### config.mk
export PLATFORM = asap7
export DESIGN_NAME = htif_tohost_uart
export DESIGN_NICKNAME = d
export VERILOG_FILES = /design/src/rtl/htif_tohost_uart.sv
export SDC_FILE = /design/constraint.sdc
export NUM_CORES = 1
export LEC_CHECK = 0
export ABC_AREA = 1
export BUFFER_PORTS_ARGS = -buffer_cell BUFx4_ASAP7_75t_R
export CAP_MARGIN = 5
export CORE_ASPECT_RATIO = 1.1
export CORE_MARGIN = 1.5
export CORE_UTILIZATION = 51
export CORNER = WC
export CTS_BUF_LIST = BUFx4_ASAP7_75t_R BUFx8_ASAP7_75t_R
export DETAILED_ROUTE_END_ITERATION = 16
export PLACE_DENSITY_LB_ADDON = 0.2
export SLEW_MARGIN = 20
export SYNTH_ARGS = -nofsm -noshare
export SYNTH_HDL_FRONTEND = slang
export SYNTH_SLANG_ARGS = --single-unit
### constraint.sdc
# times in ps, capacitances in fF
create_clock -name clk -period 640 [get_ports clk]
set_input_delay 96 -clock clk [delete_from_list [all_inputs] [get_ports clk]]
set_output_delay 96 -clock clk [all_outputs]
set_load 2 [all_outputs]
### src/rtl/htif_tohost_uart.sv
// htif_tohost_uart: polls the HTIF tohost CSR over the PCR request/response
// port. Each nonzero value is cleared and its low byte is sent as an 8N1 UART
// character.
// Build option: define TOHOST_HALT_EN to treat an odd tohost value as a
// program exit. The FSM then latches halted/exit_code and stops polling.

`ifndef CSR_ADDR_TO_HOST
`define CSR_ADDR_TO_HOST 12'h780
`endif

module htif_tohost_uart #(
    parameter int CLK_HZ   = 24000000,
    parameter int BAUD     = 115200,
    parameter int POLL_GAP = 64
) (
    input  logic        clk,
    input  logic        reset,
    output logic        htif_pcr_req_valid,
    input  logic        htif_pcr_req_ready,
    output logic        htif_pcr_req_rw,
    output logic [11:0] htif_pcr_req_addr,
    output logic [63:0] htif_pcr_req_data,
    input  logic        htif_pcr_resp_valid,
    output logic        htif_pcr_resp_ready,
    input  logic [63:0] htif_pcr_resp_data,
    output logic        uart_txd,
    output logic        busy,
    output logic        halted,
    output logic [14:0] exit_code
);

    localparam int DIV    = CLK_HZ / BAUD;
    localparam int BAUD_W = (DIV > 1) ? $clog2(DIV) : 1;
    localparam int GAP_W  = (POLL_GAP > 1) ? $clog2(POLL_GAP) : 1;

    localparam logic [BAUD_W-1:0] BAUD_LAST = BAUD_W'(DIV - 1);
    localparam logic [GAP_W-1:0]  GAP_LAST  = GAP_W'(POLL_GAP - 1);

    typedef enum logic [2:0] {
        S_GAP, S_RD_REQ, S_RD_RESP, S_WR_REQ, S_WR_RESP, S_TX, S_HALT
    } state_t;

    state_t            state_q, state_d;
    logic [GAP_W-1:0]  gap_cnt_q, gap_cnt_d;
    logic [BAUD_W-1:0] baud_cnt_q, baud_cnt_d;
    logic [3:0]        bit_cnt_q, bit_cnt_d;
    logic [63:0]       tohost_q, tohost_d;
    logic              txd_q, txd_d;

    logic gap_done;
    logic tx_done;
    logic halt_req;
    logic [2:0] data_idx;

    assign gap_done = (gap_cnt_q == GAP_LAST);
    // Bit 9 is the stop bit; the character is done on its last baud tick.
    assign tx_done  = (bit_cnt_q == 4'd9) && (baud_cnt_q == BAUD_LAST);
    assign data_idx = 3'(bit_cnt_q - 4'd1);

`ifdef TOHOST_HALT_EN
    assign halt_req  = tohost_q[0];
    assign halted    = (state_q == S_HALT);
    assign exit_code = halted ? tohost_q[15:1] : 15'd0;
`else
    assign halt_req  = 1'b0;
    assign halted    = 1'b0;
    assign exit_code = 15'd0;
`endif

    // Only tohost is ever accessed, and the only write is the clear.
    assign htif_pcr_req_addr = `CSR_ADDR_TO_HOST;
    assign htif_pcr_req_data = 64'h0;
    assign uart_txd          = txd_q;

    // State register; reset abandons any handshake or character and restarts the gap.
    always_ff @(posedge clk or posedge reset) begin
        if (reset) state_q <= S_GAP;
        else       state_q <= state_d;
    end

    // Next-state logic: poll, clear if nonzero, then print or halt.
    always_comb begin
        // NOTE: default first so every path assigns state_d and no latch is inferred.
        state_d = state_q;
        case (state_q)
            S_GAP:     if (gap_done) state_d = S_RD_REQ;
            S_RD_REQ:  if (htif_pcr_req_ready) state_d = S_RD_RESP;
            S_RD_RESP: if (htif_pcr_resp_valid)
                           state_d = (htif_pcr_resp_data == 64'h0) ? S_GAP : S_WR_REQ;
            S_WR_REQ:  if (htif_pcr_req_ready) state_d = S_WR_RESP;
            S_WR_RESP: if (htif_pcr_resp_valid) state_d = halt_req ? S_HALT : S_TX;
            S_TX:      if (tx_done) state_d = S_GAP;
            S_HALT:    state_d = S_HALT;
            default:   state_d = S_GAP;
        endcase
    end

    // Handshake outputs decoded from the current state only, so they hold steady until accepted.
    always_comb begin
        htif_pcr_req_valid  = 1'b0;
        htif_pcr_req_rw     = 1'b0;
        htif_pcr_resp_ready = 1'b0;
        busy                = 1'b1;
        case (state_q)
            S_GAP:     busy = 1'b0;
            S_RD_REQ:  htif_pcr_req_valid = 1'b1;
            S_RD_RESP: htif_pcr_resp_ready = 1'b1;
            S_WR_REQ: begin
                htif_pcr_req_valid = 1'b1;
                htif_pcr_req_rw    = 1'b1;
            end
            S_WR_RESP: htif_pcr_resp_ready = 1'b1;
            default:   ;
        endcase
    end

    // Datapath next state: gap timer, read capture, baud/bit counters and the serial bit.
    always_comb begin
        gap_cnt_d  = '0;
        baud_cnt_d = '0;
        bit_cnt_d  = 4'd0;
        tohost_d   = tohost_q;
        txd_d      = 1'b1;

        if (state_q == S_GAP && !gap_done)
            gap_cnt_d = gap_cnt_q + 1'b1;

        // A response outside RD_RESP never touches the capture register.
        if (state_q == S_RD_RESP && htif_pcr_resp_valid)
            tohost_d = htif_pcr_resp_data;

        // Counters sit at zero outside TX, so each TX entry starts a fresh frame.
        // txd is registered, so the start bit appears the cycle after entry.
        if (state_q == S_TX && !tx_done) begin
            if (baud_cnt_q == BAUD_LAST) begin
                baud_cnt_d = '0;
                bit_cnt_d  = bit_cnt_q + 4'd1;
            end else begin
                baud_cnt_d = baud_cnt_q + 1'b1;
                bit_cnt_d  = bit_cnt_q;
            end
            if (bit_cnt_q == 4'd0)      txd_d = 1'b0;
            else if (bit_cnt_q <= 4'd8) txd_d = tohost_q[data_idx];
            else                        txd_d = 1'b1;
        end
    end

    // Datapath registers; the line idles high and the capture clears on reset.
    always_ff @(posedge clk or posedge reset) begin
        if (reset) begin
            gap_cnt_q  <= '0;
            baud_cnt_q <= '0;
            bit_cnt_q  <= 4'd0;
            tohost_q   <= 64'h0;
            txd_q      <= 1'b1;
        end else begin
            // NOTE: non-blocking so all registers update from the same pre-edge values.
            gap_cnt_q  <= gap_cnt_d;
            baud_cnt_q <= baud_cnt_d;
            bit_cnt_q  <= bit_cnt_d;
            tohost_q   <= tohost_d;
            txd_q      <= txd_d;
        end
    end

endmodule

# Word level (Yosys, flattened, before mapping)
# Index checks and enable logic that the tools add are counted.
# word_totals
register_bits,30
inputBits,68
wordCells,62
# op_classes
n_addsub,4
order_cmp,2
eq_ne,16
muxes,22
n_reduce_logical,12
# op_table
cell,count
$logic_not A64 Y1,1
$pmux W3 S7,1
$mux W3,6
$mux W8,2
$ne A2 B2 Y1 const B,7
$eq A3 B3 Y1 const B,3
$add A8 B1 Y8 const B,1
$eq A8 B8 Y1 const B,1
$mux W1,8
$mux W4,2
$lt A3 B7 Y1 const B,1
$add A6 B1 Y6 const B,1
$eq A3 B2 Y1 const B,2
$eq A6 B6 Y1 const B,1
$mux W6,1
$reduce_and A6 Y1,1
$add A4 B1 Y4 const B,1
$eq A4 B4 Y1 const B,1
$le A4 B4 Y1 const B,1
$logic_and A1 B1 Y1,4
$logic_not A4 Y1,1
$reduce_or A2 Y1,2
$bmux W1 S3,1
$eq A3 B1 Y1 const B,1
4 further kinds,5

# Longest topological paths before layout
# Gate-level depths: netlist of run 1.
# depth
word_depth,6
ltp_mapped,8
mapped_depth_nobuf,8

# Worst setup path after synthesis of run 1
# OpenSTA, ideal clock, no wires.
# synth_path
kind,flip-flop to flip-flop
start,register state_q[2]
end,register tohost_q[6]
setup_ps,34.0
arrival_time_ps,350.1
slack_ps,255.9
path_stages_with_launch,6
period_less_slack_ps,384.1
cell_sequence,DFFASRHQNx1 NAND3x1 INVx2 NAND2x2 BUFx6f OA21x2
# synth_via
elab_chain_len,2
# synth_rtl
element,line,source
"start, declared",43,"state_t state_q, state_d;"
"start signal, assigned",78,else state_q <= state_d;
$eq A3 B2 Y1,129,if (state_q == S_RD_RESP && htif_pcr_resp_valid)
$logic_and A1 B1 Y1,129,
"end signal, assigned",161,tohost_q <= tohost_d;
"end, declared",47,"logic [63:0] tohost_q, tohost_d;"
# Every way passes these cells.
# A chain may end at the register's enable or synchronous reset.

# Worst setup path in the final report of run 1
# layout_path
start,register state_q[2]
end,output port busy
# layout_via
elab_chain_len,2
# layout_rtl
element,line,source
$logic_not A3 Y1,104,case (state_q)
$mux W1,104,
"end, declared",27,"output logic busy,"
# Every way passes these cells.

==> flow_metrics.env, run 1 <==
export IMPL_most_common_layout_cells="TIELOx1 (88), BUFx4 (77), NOR2x1 (54), NAND2x1 (40), TIEHIx1 (34)"
export IMPL_crit_chain="AND3x1 -> INVx1 -> BUFx4"
export IMPL_critPathCapture="busy"
export IMPL_cp_max_fo=7
export IMPL_drv_slew=0
export IMPL_area_delta_synth_final_pct=21.1
export IMPL_status="finished clean"
export IMPL_final_cell_area_um2=45.5
export IMPL_period_minus_slack_ps=482
export IMPL_synth_cell_types=35
export IMPL_grt_pass1_wl_mm=1.21
export IMPL_slowest_delay_ps=148
export IMPL_clkTransAtPathRegs_ps=31
export IMPL_grt_max_degree=31
export IMPL_finalSetupTns_ps=0
export IMPL_cts_max_level=2
export IMPL_ctsHoldBuffers=0
export IMPL_peakVddDrop_mv=0.592
export IMPL_netlist_area_um2=37.6
export IMPL_diodes=0
export IMPL_drive_gt1_frac=0.276
export IMPL_syn_inst=327
export IMPL_pwr_density_cell_mw_per_mm2=1690
export IMPL_die_w_um=11.2
export IMPL_post_cts_setup_buffers=0
export IMPL_core_um2=70.5
export IMPL_cts_sinks=30
export IMPL_vias_per_cell=5.15
export IMPL_final_instance_count_excl_fill=495
export IMPL_p_leak_nw=491
export IMPL_wl_um=767
export IMPL_placed_cells=487
export IMPL_port_buffer_count=72
export IMPL_dp_slack_ps=236
export IMPL_initial_utilization=0.534
export IMPL_cap_violations=0
export IMPL_startpoint_type="flip-flop"
export IMPL_synth_top_flop_cell="DFFASRHQNx1"
export IMPL_r2r_end="tohost_q[1]"
export IMPL_place_congestion=0.567
export IMPL_cts_buffers=5
export IMPL_r2r_start="state_q[2]"
export IMPL_netlist_top_cells_area="DFFASRHQNx1 (30%), BUFx2 (18%), NOR2x1 (13%)"
export IMPL_async_reset_ff_frac=1.00
export IMPL_cp_required_ps=544
export IMPL_cts_resized=0
export IMPL_yosys_warnings=1
export IMPL_postPlaceCellArea_um2=44.8
export IMPL_post_drt_wl_per_cell_um=1.55
export IMPL_drtPass1Iterations=4
export IMPL_yosysTopAreaCell="DFFASRHQNx1"
export IMPL_maxSlewHeadroom=0.386
export IMPL_slowest_stage="DFFASRHQNx1"
export IMPL_drc=0
export IMPL_timing_fmax_mhz=2070
export IMPL_synth_seq_cells=30
export IMPL_rsz0062_at_grt="false"
export IMPL_rr_worst_depth=4
export IMPL_fin_ws_ps=158
export IMPL_cp_startpoint="state_q[2]"
export IMPL_drt_iter0_drc=37
export IMPL_setup_violations=0
export IMPL_critical_path_class="reg -> out"
export IMPL_arrival_ps=386
export IMPL_mostFrequentLayoutCell="TIELOx1"
export IMPL_end_kind="primary output"
export IMPL_row_count=32
export IMPL_grt_usage=0.0689
export IMPL_ant_nets=0
export IMPL_clock_skew_final_ps=4.94
export IMPL_grt_pass1_vias=2565
export IMPL_dp_hpwl_um=701
export IMPL_pin_count=165
export IMPL_grt_overflow_total=0
export IMPL_cts_tree="done"
export IMPL_clk_latency_ps=78
export IMPL_num_vias=2550
export IMPL_report_final_hold_viol_count=0
export IMPL_die_area_um2=134
export IMPL_synth_top_area_share=0.303
export IMPL_finalCritPeriodShare=0.754
export IMPL_worstMarginPinSlew_ps=196
export IMPL_clock_root_buffer="BUFx4"
export IMPL_clock_path_buffers=2
export IMPL_rrSetupSlack_ps=236
export IMPL_ys_seq_area_frac=0.303
export IMPL_fin_nets=498
export IMPL_syn_avg_cell_area_um2=0.115
export IMPL_hp_class="in -> reg"
export IMPL_die_h_um=12.0
## critical path, delay by kind of cell, from the launching register on
kind | cells | cell delay (ps)
flip-flops | 1 | 148
buffers and inverters | 2 | 81
AND/OR/NAND/NOR | 1 | 80
## worst min-delay path by stage
stage                     cells past startpoint      endpoint                   from  slack, ps
after floorplan                               1  gap_cnt_q[1]           gap_cnt_q[1]         87
after global placement                        1  gap_cnt_q[1]           gap_cnt_q[1]         89
after detailed placement                      1  gap_cnt_q[1]           gap_cnt_q[1]         91
after CTS                                     2   tohost_q[2]  htif_pcr_resp_data[2]         61
after global routing                          2   tohost_q[2]  htif_pcr_resp_data[2]         59
final                                         2   tohost_q[1]  htif_pcr_resp_data[1]         62
## cells by family after synthesis
kind of cell,Yosys count,synth area share
DFF,30,0.303
xor gates and xnor gates,5,0.0213
and+or+nand+nor,131,0.331
other,2,0.00233
buffers and inverters,120,0.227
AOI/OAI and AO/OA,39,0.116
## stage by stage
stage                     hold slack (ps)  power [mW]   util
after global placement               89.4      0.0499  0.636
after global routing                 58.6      0.0797  0.646
after floorplan                      86.8      0.0476      -
after CTS                            61.0      0.0767  0.646
after detailed placement             91.4      0.0500  0.636
final                                61.8      0.0771  0.646
## metal layers
layer	wire length, µm	track usage
M2	229	0.118
M3	331	0.128
M4	124	0.0577
M5	81	0.0395
M6	0	0
M7	0	0
## sequential cells by signal, summed over array words and instances, names as in the netlist
name and cells:
baud_cnt_q 8, tohost_q 8, gap_cnt_q 6, bit_cnt_q 4
state_q 3, uart_txd 1
## synthesized netlist by cell type, types with 4 or more instances
cell	count
AND3x1	11
AO21x1	7
AOI21x1	7
BUFx2	92
DFFASRHQNx1	30
INVx1	17
INVx2	4
NAND2x1	40
NAND2x2	4
NOR2x1	54
OA21x2	11
OAI21x1	11
OR3x1	7
XOR2x2	4
## where the power goes
group	total, mW	internal (mW)	switching [mW]	leakage (nW)
Sequential	0.0291	0.0291	0	69.6
Clock	0.0273	0.0122	0.0152	10.7
Combinational	0.0206	0.00850	0.0117	411
## cell type report
type	count	area [µm²]
tie	122	5.34
inverter	24	1.30
tap	64	1.87
fill	426	24.9
clock buffer	5	0.510
timing repair buffer	72	7.35
multi-input combinational	175	17.6
sequential	30	11.4
clock inverter	3	0.190
No activity file was read; power rests on OpenSTA's default activity.
==> run 2: changes to the inputs <==
- ABC_AREA: 1 -> 0
- CORE_UTILIZATION: 51 -> 41
- clock period: 640 -> 400 ps (I/O delays scaled with it)
==> flow_metrics.env, run 2 <==
export IMPL_yosysTopAreaCell="DFFASRHQNx1"
export IMPL_initial_utilization=0.430
export IMPL_startpoint_type="flip-flop"
export IMPL_peakVddDrop_mv=0.885
export IMPL_yosys_warnings=1
export IMPL_syn_avg_cell_area_um2=0.121
export IMPL_cts_buffers=5
export IMPL_ys_seq_area_frac=0.355
export IMPL_async_reset_ff_frac=1.00
export IMPL_clkTransAtPathRegs_ps=31
export IMPL_core_um2=74.6
export IMPL_synth_top_cells_by_count="BUFx2 (98), DFFASRHQNx1 (30), NAND2x1 (19)"
export IMPL_grt_overflow_total=0
export IMPL_r2r_start="gap_cnt_q[4]"
export IMPL_final_instance_count_excl_fill=476
export IMPL_die_w_um=11.4
export IMPL_period_minus_slack_ps=404
export IMPL_synth_most_common_cell="BUFx2"
export IMPL_drc=0
export IMPL_timing_fmax_mhz=2480
export IMPL_ctsHoldBuffers=0
export IMPL_placed_cells=457
export IMPL_most_common_layout_cells="TIELOx1 (88), BUFx4 (75), BUFx2 (38), TIEHIx1 (34), DFFASRHQNx1 (30)"
export IMPL_netlist_top_cells_area="DFFASRHQNx1 (35%), BUFx2 (22%), NAND2x1 (5.2%)"
export IMPL_p_leak_nw=514
export IMPL_cp_max_fo=5
export IMPL_dp_slack_ps=-2.86
export IMPL_place_congestion=0.545
export IMPL_grt_max_degree=22
export IMPL_maxSlewHeadroom=0.566
export IMPL_cap_violations=0
export IMPL_finalCritPeriodShare=1.01
export IMPL_die_area_um2=140
export IMPL_cts_sinks=30
export IMPL_report_final_hold_viol_count=0
export IMPL_ant_nets=0
export IMPL_drv_slew=0
export IMPL_drt_iter0_drc=37
export IMPL_hp_class="in -> async"
export IMPL_wl_um=765
export IMPL_cp_required_ps=448
export IMPL_setup_violations=2
export IMPL_fin_nets=478
export IMPL_num_vias=2491
export IMPL_diodes=0
export IMPL_rsz0062_at_grt="true"
export IMPL_cts_tree="done"
export IMPL_netlist_area_um2=32.0
export IMPL_fin_ws_ps=-3.93
export IMPL_clk_latency_ps=78
export IMPL_clock_path_buffers=2
export IMPL_drive_gt1_frac=0.407
export IMPL_row_count=33
export IMPL_arrival_ps=452
export IMPL_status="complete, but fails checks"
export IMPL_die_h_um=12.3
export IMPL_worstMarginPinSlew_ps=139
export IMPL_grt_usage=0.0630
export IMPL_pin_count=165
export IMPL_drtPass1Iterations=3
export IMPL_violations="negative setup slack"
export IMPL_synth_cell_types=29
export IMPL_pwr_density_cell_mw_per_mm2=2660
export IMPL_finalSetupTns_ps=-6.63
export IMPL_dp_hpwl_um=674
export IMPL_reg_largest_list="baud_cnt_q (8), tohost_q (8), gap_cnt_q (6)"
export IMPL_grt_pass1_wl_mm=1.16
export IMPL_vias_per_cell=5.23
export IMPL_clock_root_buffer="BUFx4"
export IMPL_postLayoutCoreUtil=0.584
export IMPL_post_drt_wl_per_cell_um=1.61
export IMPL_cp_startpoint="gap_cnt_q[4]"
export IMPL_syn_inst=265
export IMPL_synth_top_area_share=0.355
export IMPL_clock_skew_final_ps=5.48
export IMPL_mostFrequentLayoutCell="TIELOx1"
export IMPL_area_delta_synth_final_pct=35.9
export IMPL_port_buffer_count=72
export IMPL_synth_seq_cells=30
export IMPL_cts_max_level=2
export IMPL_synth_top_flop_cell="DFFASRHQNx1"
export IMPL_critical_path_class="reg -> reg"
export IMPL_end_kind="flip-flop"
export IMPL_grt_pass1_vias=2530
[run 2: critical path, stage by stage (launching register included)]
cell and delay (ps):
DFFASRHQNx1 99, OR5x1 87, OAI21x1 26, OA211x2 62, AND5x1 66, AO221x2 33
[run 2: final cells by class]
class / instances / area (µm²)
Fill cell: 430 / 31.0
Multi-Input combinational cell: 123 / 12.9
Sequential cell: 30 / 11.4
Timing Repair Buffer: 117 / 10.9
Tie cell: 122 / 5.34
Tap cell: 66 / 1.92
Clock buffer: 5 / 0.510
Inverter: 11 / 0.496
Clock inverter: 2 / 0.117
[run 2: where the power goes]
part	total [mW]	switching, mW	internal, mW
clock	0.0413	0.0227	0.0186
sequential	0.0466	0	0.0465
combinational	0.0280	0.0153	0.0122
[run 2: timing repair]
item,4_1_cts,5_1_grt
gates resized for setup,5,6
pin swaps,5,5
setup buffers,3,9
setup endpoints to repair,11,8
[run 2: cell families after synthesis]
logic type | share of synthesized area
and+or+nand+nor | 0.257
other | 0.00273
buffers and inverters | 0.241
DFF | 0.355
xor gates and xnor gates | 0.0350
AOI/OAI and AO/OA | 0.110
[run 2: metal layers]
metal  up-vias  track usage  wire [µm]  part of all wire
M6           0            0          0                 0
M4          73       0.0619        138              0.18
M1         973            -          -                 -
M7           -            0          0                 0
M2        1239        0.106        243              0.32
M5           0       0.0302         54             0.071
M3         206        0.115        328              0.43
[run 2: final timing paths]
check / end / slack (ps) / cells past startpoint
worst min-delay path: gap_cnt_q[3] / 20 / 2
worst max-delay path: state_q[1] / -4 / 5
max in group asynchronous: baud_cnt_q[1] / 261 / 3
worst min register to register: tohost_q[4] / 103 / 2
min in group clk: tohost_q[6] / 28 / 2
worst max register to register: state_q[1] / -4 / 5
[run 2: per-stage QoR]
stage / hold slack (ps) / cell area, µm² / total power, mW
2_1_floorplan: 74.8 / 37.3 / 0.0723
3_3_place_gp: 103 / 41.8 / 0.0748
3_5_place_dp: 103 / 41.8 / 0.0749
4_1_cts: 22.7 / 42.7 / 0.116
5_1_grt: 23.7 / 43.6 / 0.121
6_report: 19.9 / 43.6 / 0.116
==> run 3: changes to the inputs <==
- ABC_AREA: 0 -> 1
- CORE_UTILIZATION: 41 -> 43
- CTS_CLUSTER_SIZE: default -> 8
==> flow_metrics.env, run 3 (same netlist as run 1, synthesis figures left out) <==
export IMPL_die_area_um2=153
export IMPL_period_minus_slack_ps=398
export IMPL_grt_usage=0.0620
export IMPL_fillers=505
export IMPL_setup_violations=0
export IMPL_port_buffer_count=72
export IMPL_drt_iter0_drc=26
export IMPL_core_um2=83.7
export IMPL_drtPass1Iterations=3
export IMPL_rr_worst_depth=7
export IMPL_row_count=35
export IMPL_cts_sinks=30
export IMPL_crit_buf_inv=2
export IMPL_cts_max_level=2
export IMPL_grt_pass1_wl_mm=1.20
export IMPL_crit_top_cell="NAND2x2"
export IMPL_ctsHoldBuffers=0
export IMPL_timing_fmax_mhz=2510
export IMPL_peakVddDrop_mv=1.14
export IMPL_initial_utilization=0.449
export IMPL_clock_skew_final_ps=4.73
export IMPL_end_kind="primary output"
export IMPL_p_leak_nw=555
export IMPL_cts_buffers=5
export IMPL_fin_nets=516
export IMPL_cap_violations=0
export IMPL_startpoint_type="flip-flop"
export IMPL_worstMarginPinSlew_ps=134
export IMPL_clock_path_buffers=2
export IMPL_dp_hpwl_um=707
export IMPL_cp_required_ps=340
export IMPL_clk_latency_ps=77
export IMPL_critical_path_class="reg -> out"
export IMPL_drv_slew=0
export IMPL_final_cell_area_um2=48.0
export IMPL_rsz0062_at_grt="true"
export IMPL_slowest_stage="DFFASRHQNx1"
export IMPL_hp_class="in -> async"
export IMPL_rrSetupSlack_ps=7
export IMPL_ant_nets=0
export IMPL_diodes=0
export IMPL_grt_overflow_total=0
export IMPL_die_h_um=12.8
export IMPL_crit_chain="BUFx3 -> AND2x4 -> NAND2x2 -> NAND2x2 -> BUFx6f"
export IMPL_finalCritPeriodShare=0.994
export IMPL_wl_um=800
export IMPL_mostFrequentLayoutCell="TIELOx1"
export IMPL_whs_ps=22.8
export IMPL_r2r_end="bit_cnt_q[2]"
export IMPL_critPathTopFamily="flip-flops"
export IMPL_cts_tree="done"
export IMPL_grt_pass1_vias=2602
export IMPL_pwr_density_cell_mw_per_mm2=2910
export IMPL_place_congestion=0.550
export IMPL_report_final_hold_viol_count=0
export IMPL_reg_largest_list="baud_cnt_q (8), tohost_q (8), gap_cnt_q (6)"
export IMPL_pin_count=165
export IMPL_clkTransAtPathRegs_ps=30
export IMPL_postPlaceCellArea_um2=45.6
export IMPL_cp_max_fo=4
export IMPL_drc=0
export IMPL_area_delta_synth_final_pct=27.8
export IMPL_maxSlewHeadroom=0.581
export IMPL_clock_root_buffer="BUFx4"
export IMPL_arrival_ps=338
export IMPL_die_w_um=11.9
export IMPL_critical_path_depth=5
export IMPL_most_common_layout_cells="TIELOx1 (88), BUFx4 (75), NOR2x1 (54), NAND2x1 (39), TIEHIx1 (34)"
export IMPL_status="finished clean"
export IMPL_grt_max_degree=21
export IMPL_vias_per_cell=5.07
export IMPL_num_vias=2631
export IMPL_post_drt_wl_per_cell_um=1.54
export IMPL_r2r_start="state_q[0]"
export IMPL_slowest_delay_ps=118
export IMPL_drive_gt1_frac=0.318
## run 3: layout make-up
type                       instances  area (µm²)  area share
tap                               70        2.04      0.0425
clock buffer                       8        1.04      0.0215
inverter                          24        1.34      0.0279
timing repair buffer              90        8.98       0.187
multi-input combinational        175        17.9       0.373
tie                              122        5.34       0.111
sequential                        30        11.4       0.237
## run 3: where the power goes
part	internal (mW)	leakage (nW)	switching, mW
logic	0.0137	467	0.0187
clock network	0.0372	18.2	0.0230
registers	0.0465	69.6	0
## run 3: per-layer routing
layer,track usage,vias to the layer above,wire (µm)
M1,-,1050,-
M2,0.110,1262,248
M3,0.116,220,353
M4,0.0519,99,122
M5,0.0295,0,76
M6,0,0,0
M7,0,-,0
## run 3: per-stage QoR
| stage | cells | setup WS (ps) | utilization | power (mW) | TNS [ps] |
|---|---|---|---|---|---|
| 2_1_floorplan | 447 | 15.9 | - | 0.0758 | 0 |
| 3_3_place_gp | 501 | 30.0 | 0.545 | 0.0797 | 0 |
| 3_5_place_dp | 501 | 25.6 | 0.545 | 0.0799 | 0 |
| 4_1_cts | 511 | -4.55 | 0.561 | 0.140 | -8.42 |
| 5_1_grt | 519 | -6.06 | 0.574 | 0.145 | -13.3 |
| 6_report | 519 | 2.32 | 0.574 | 0.140 | 0 |
## run 3: how the worst max path moves through the flow
| stage | slack, ps | from | to |
|---|---|---|---|
| 6_report | 2 | state_q[1] | htif_pcr_resp_ready |
| 5_1_grt | -6 | state_q[1] | htif_pcr_resp_ready |
| 4_1_cts | -5 | state_q[0] | busy |
| 3_5_place_dp | 26 | baud_cnt_q[0] | state_q[1] |
| 3_3_place_gp | 30 | baud_cnt_q[0] | state_q[0] |
| 2_1_floorplan | 16 | state_q[2] | tohost_q[6] |
## run 3: repair_timing
action | in CTS | in global routing
endpoints found under the setup margin | 3 | 3
setup buffers | 2 | 8
pin swaps | 2 | 3
resized for setup | 7 | 10
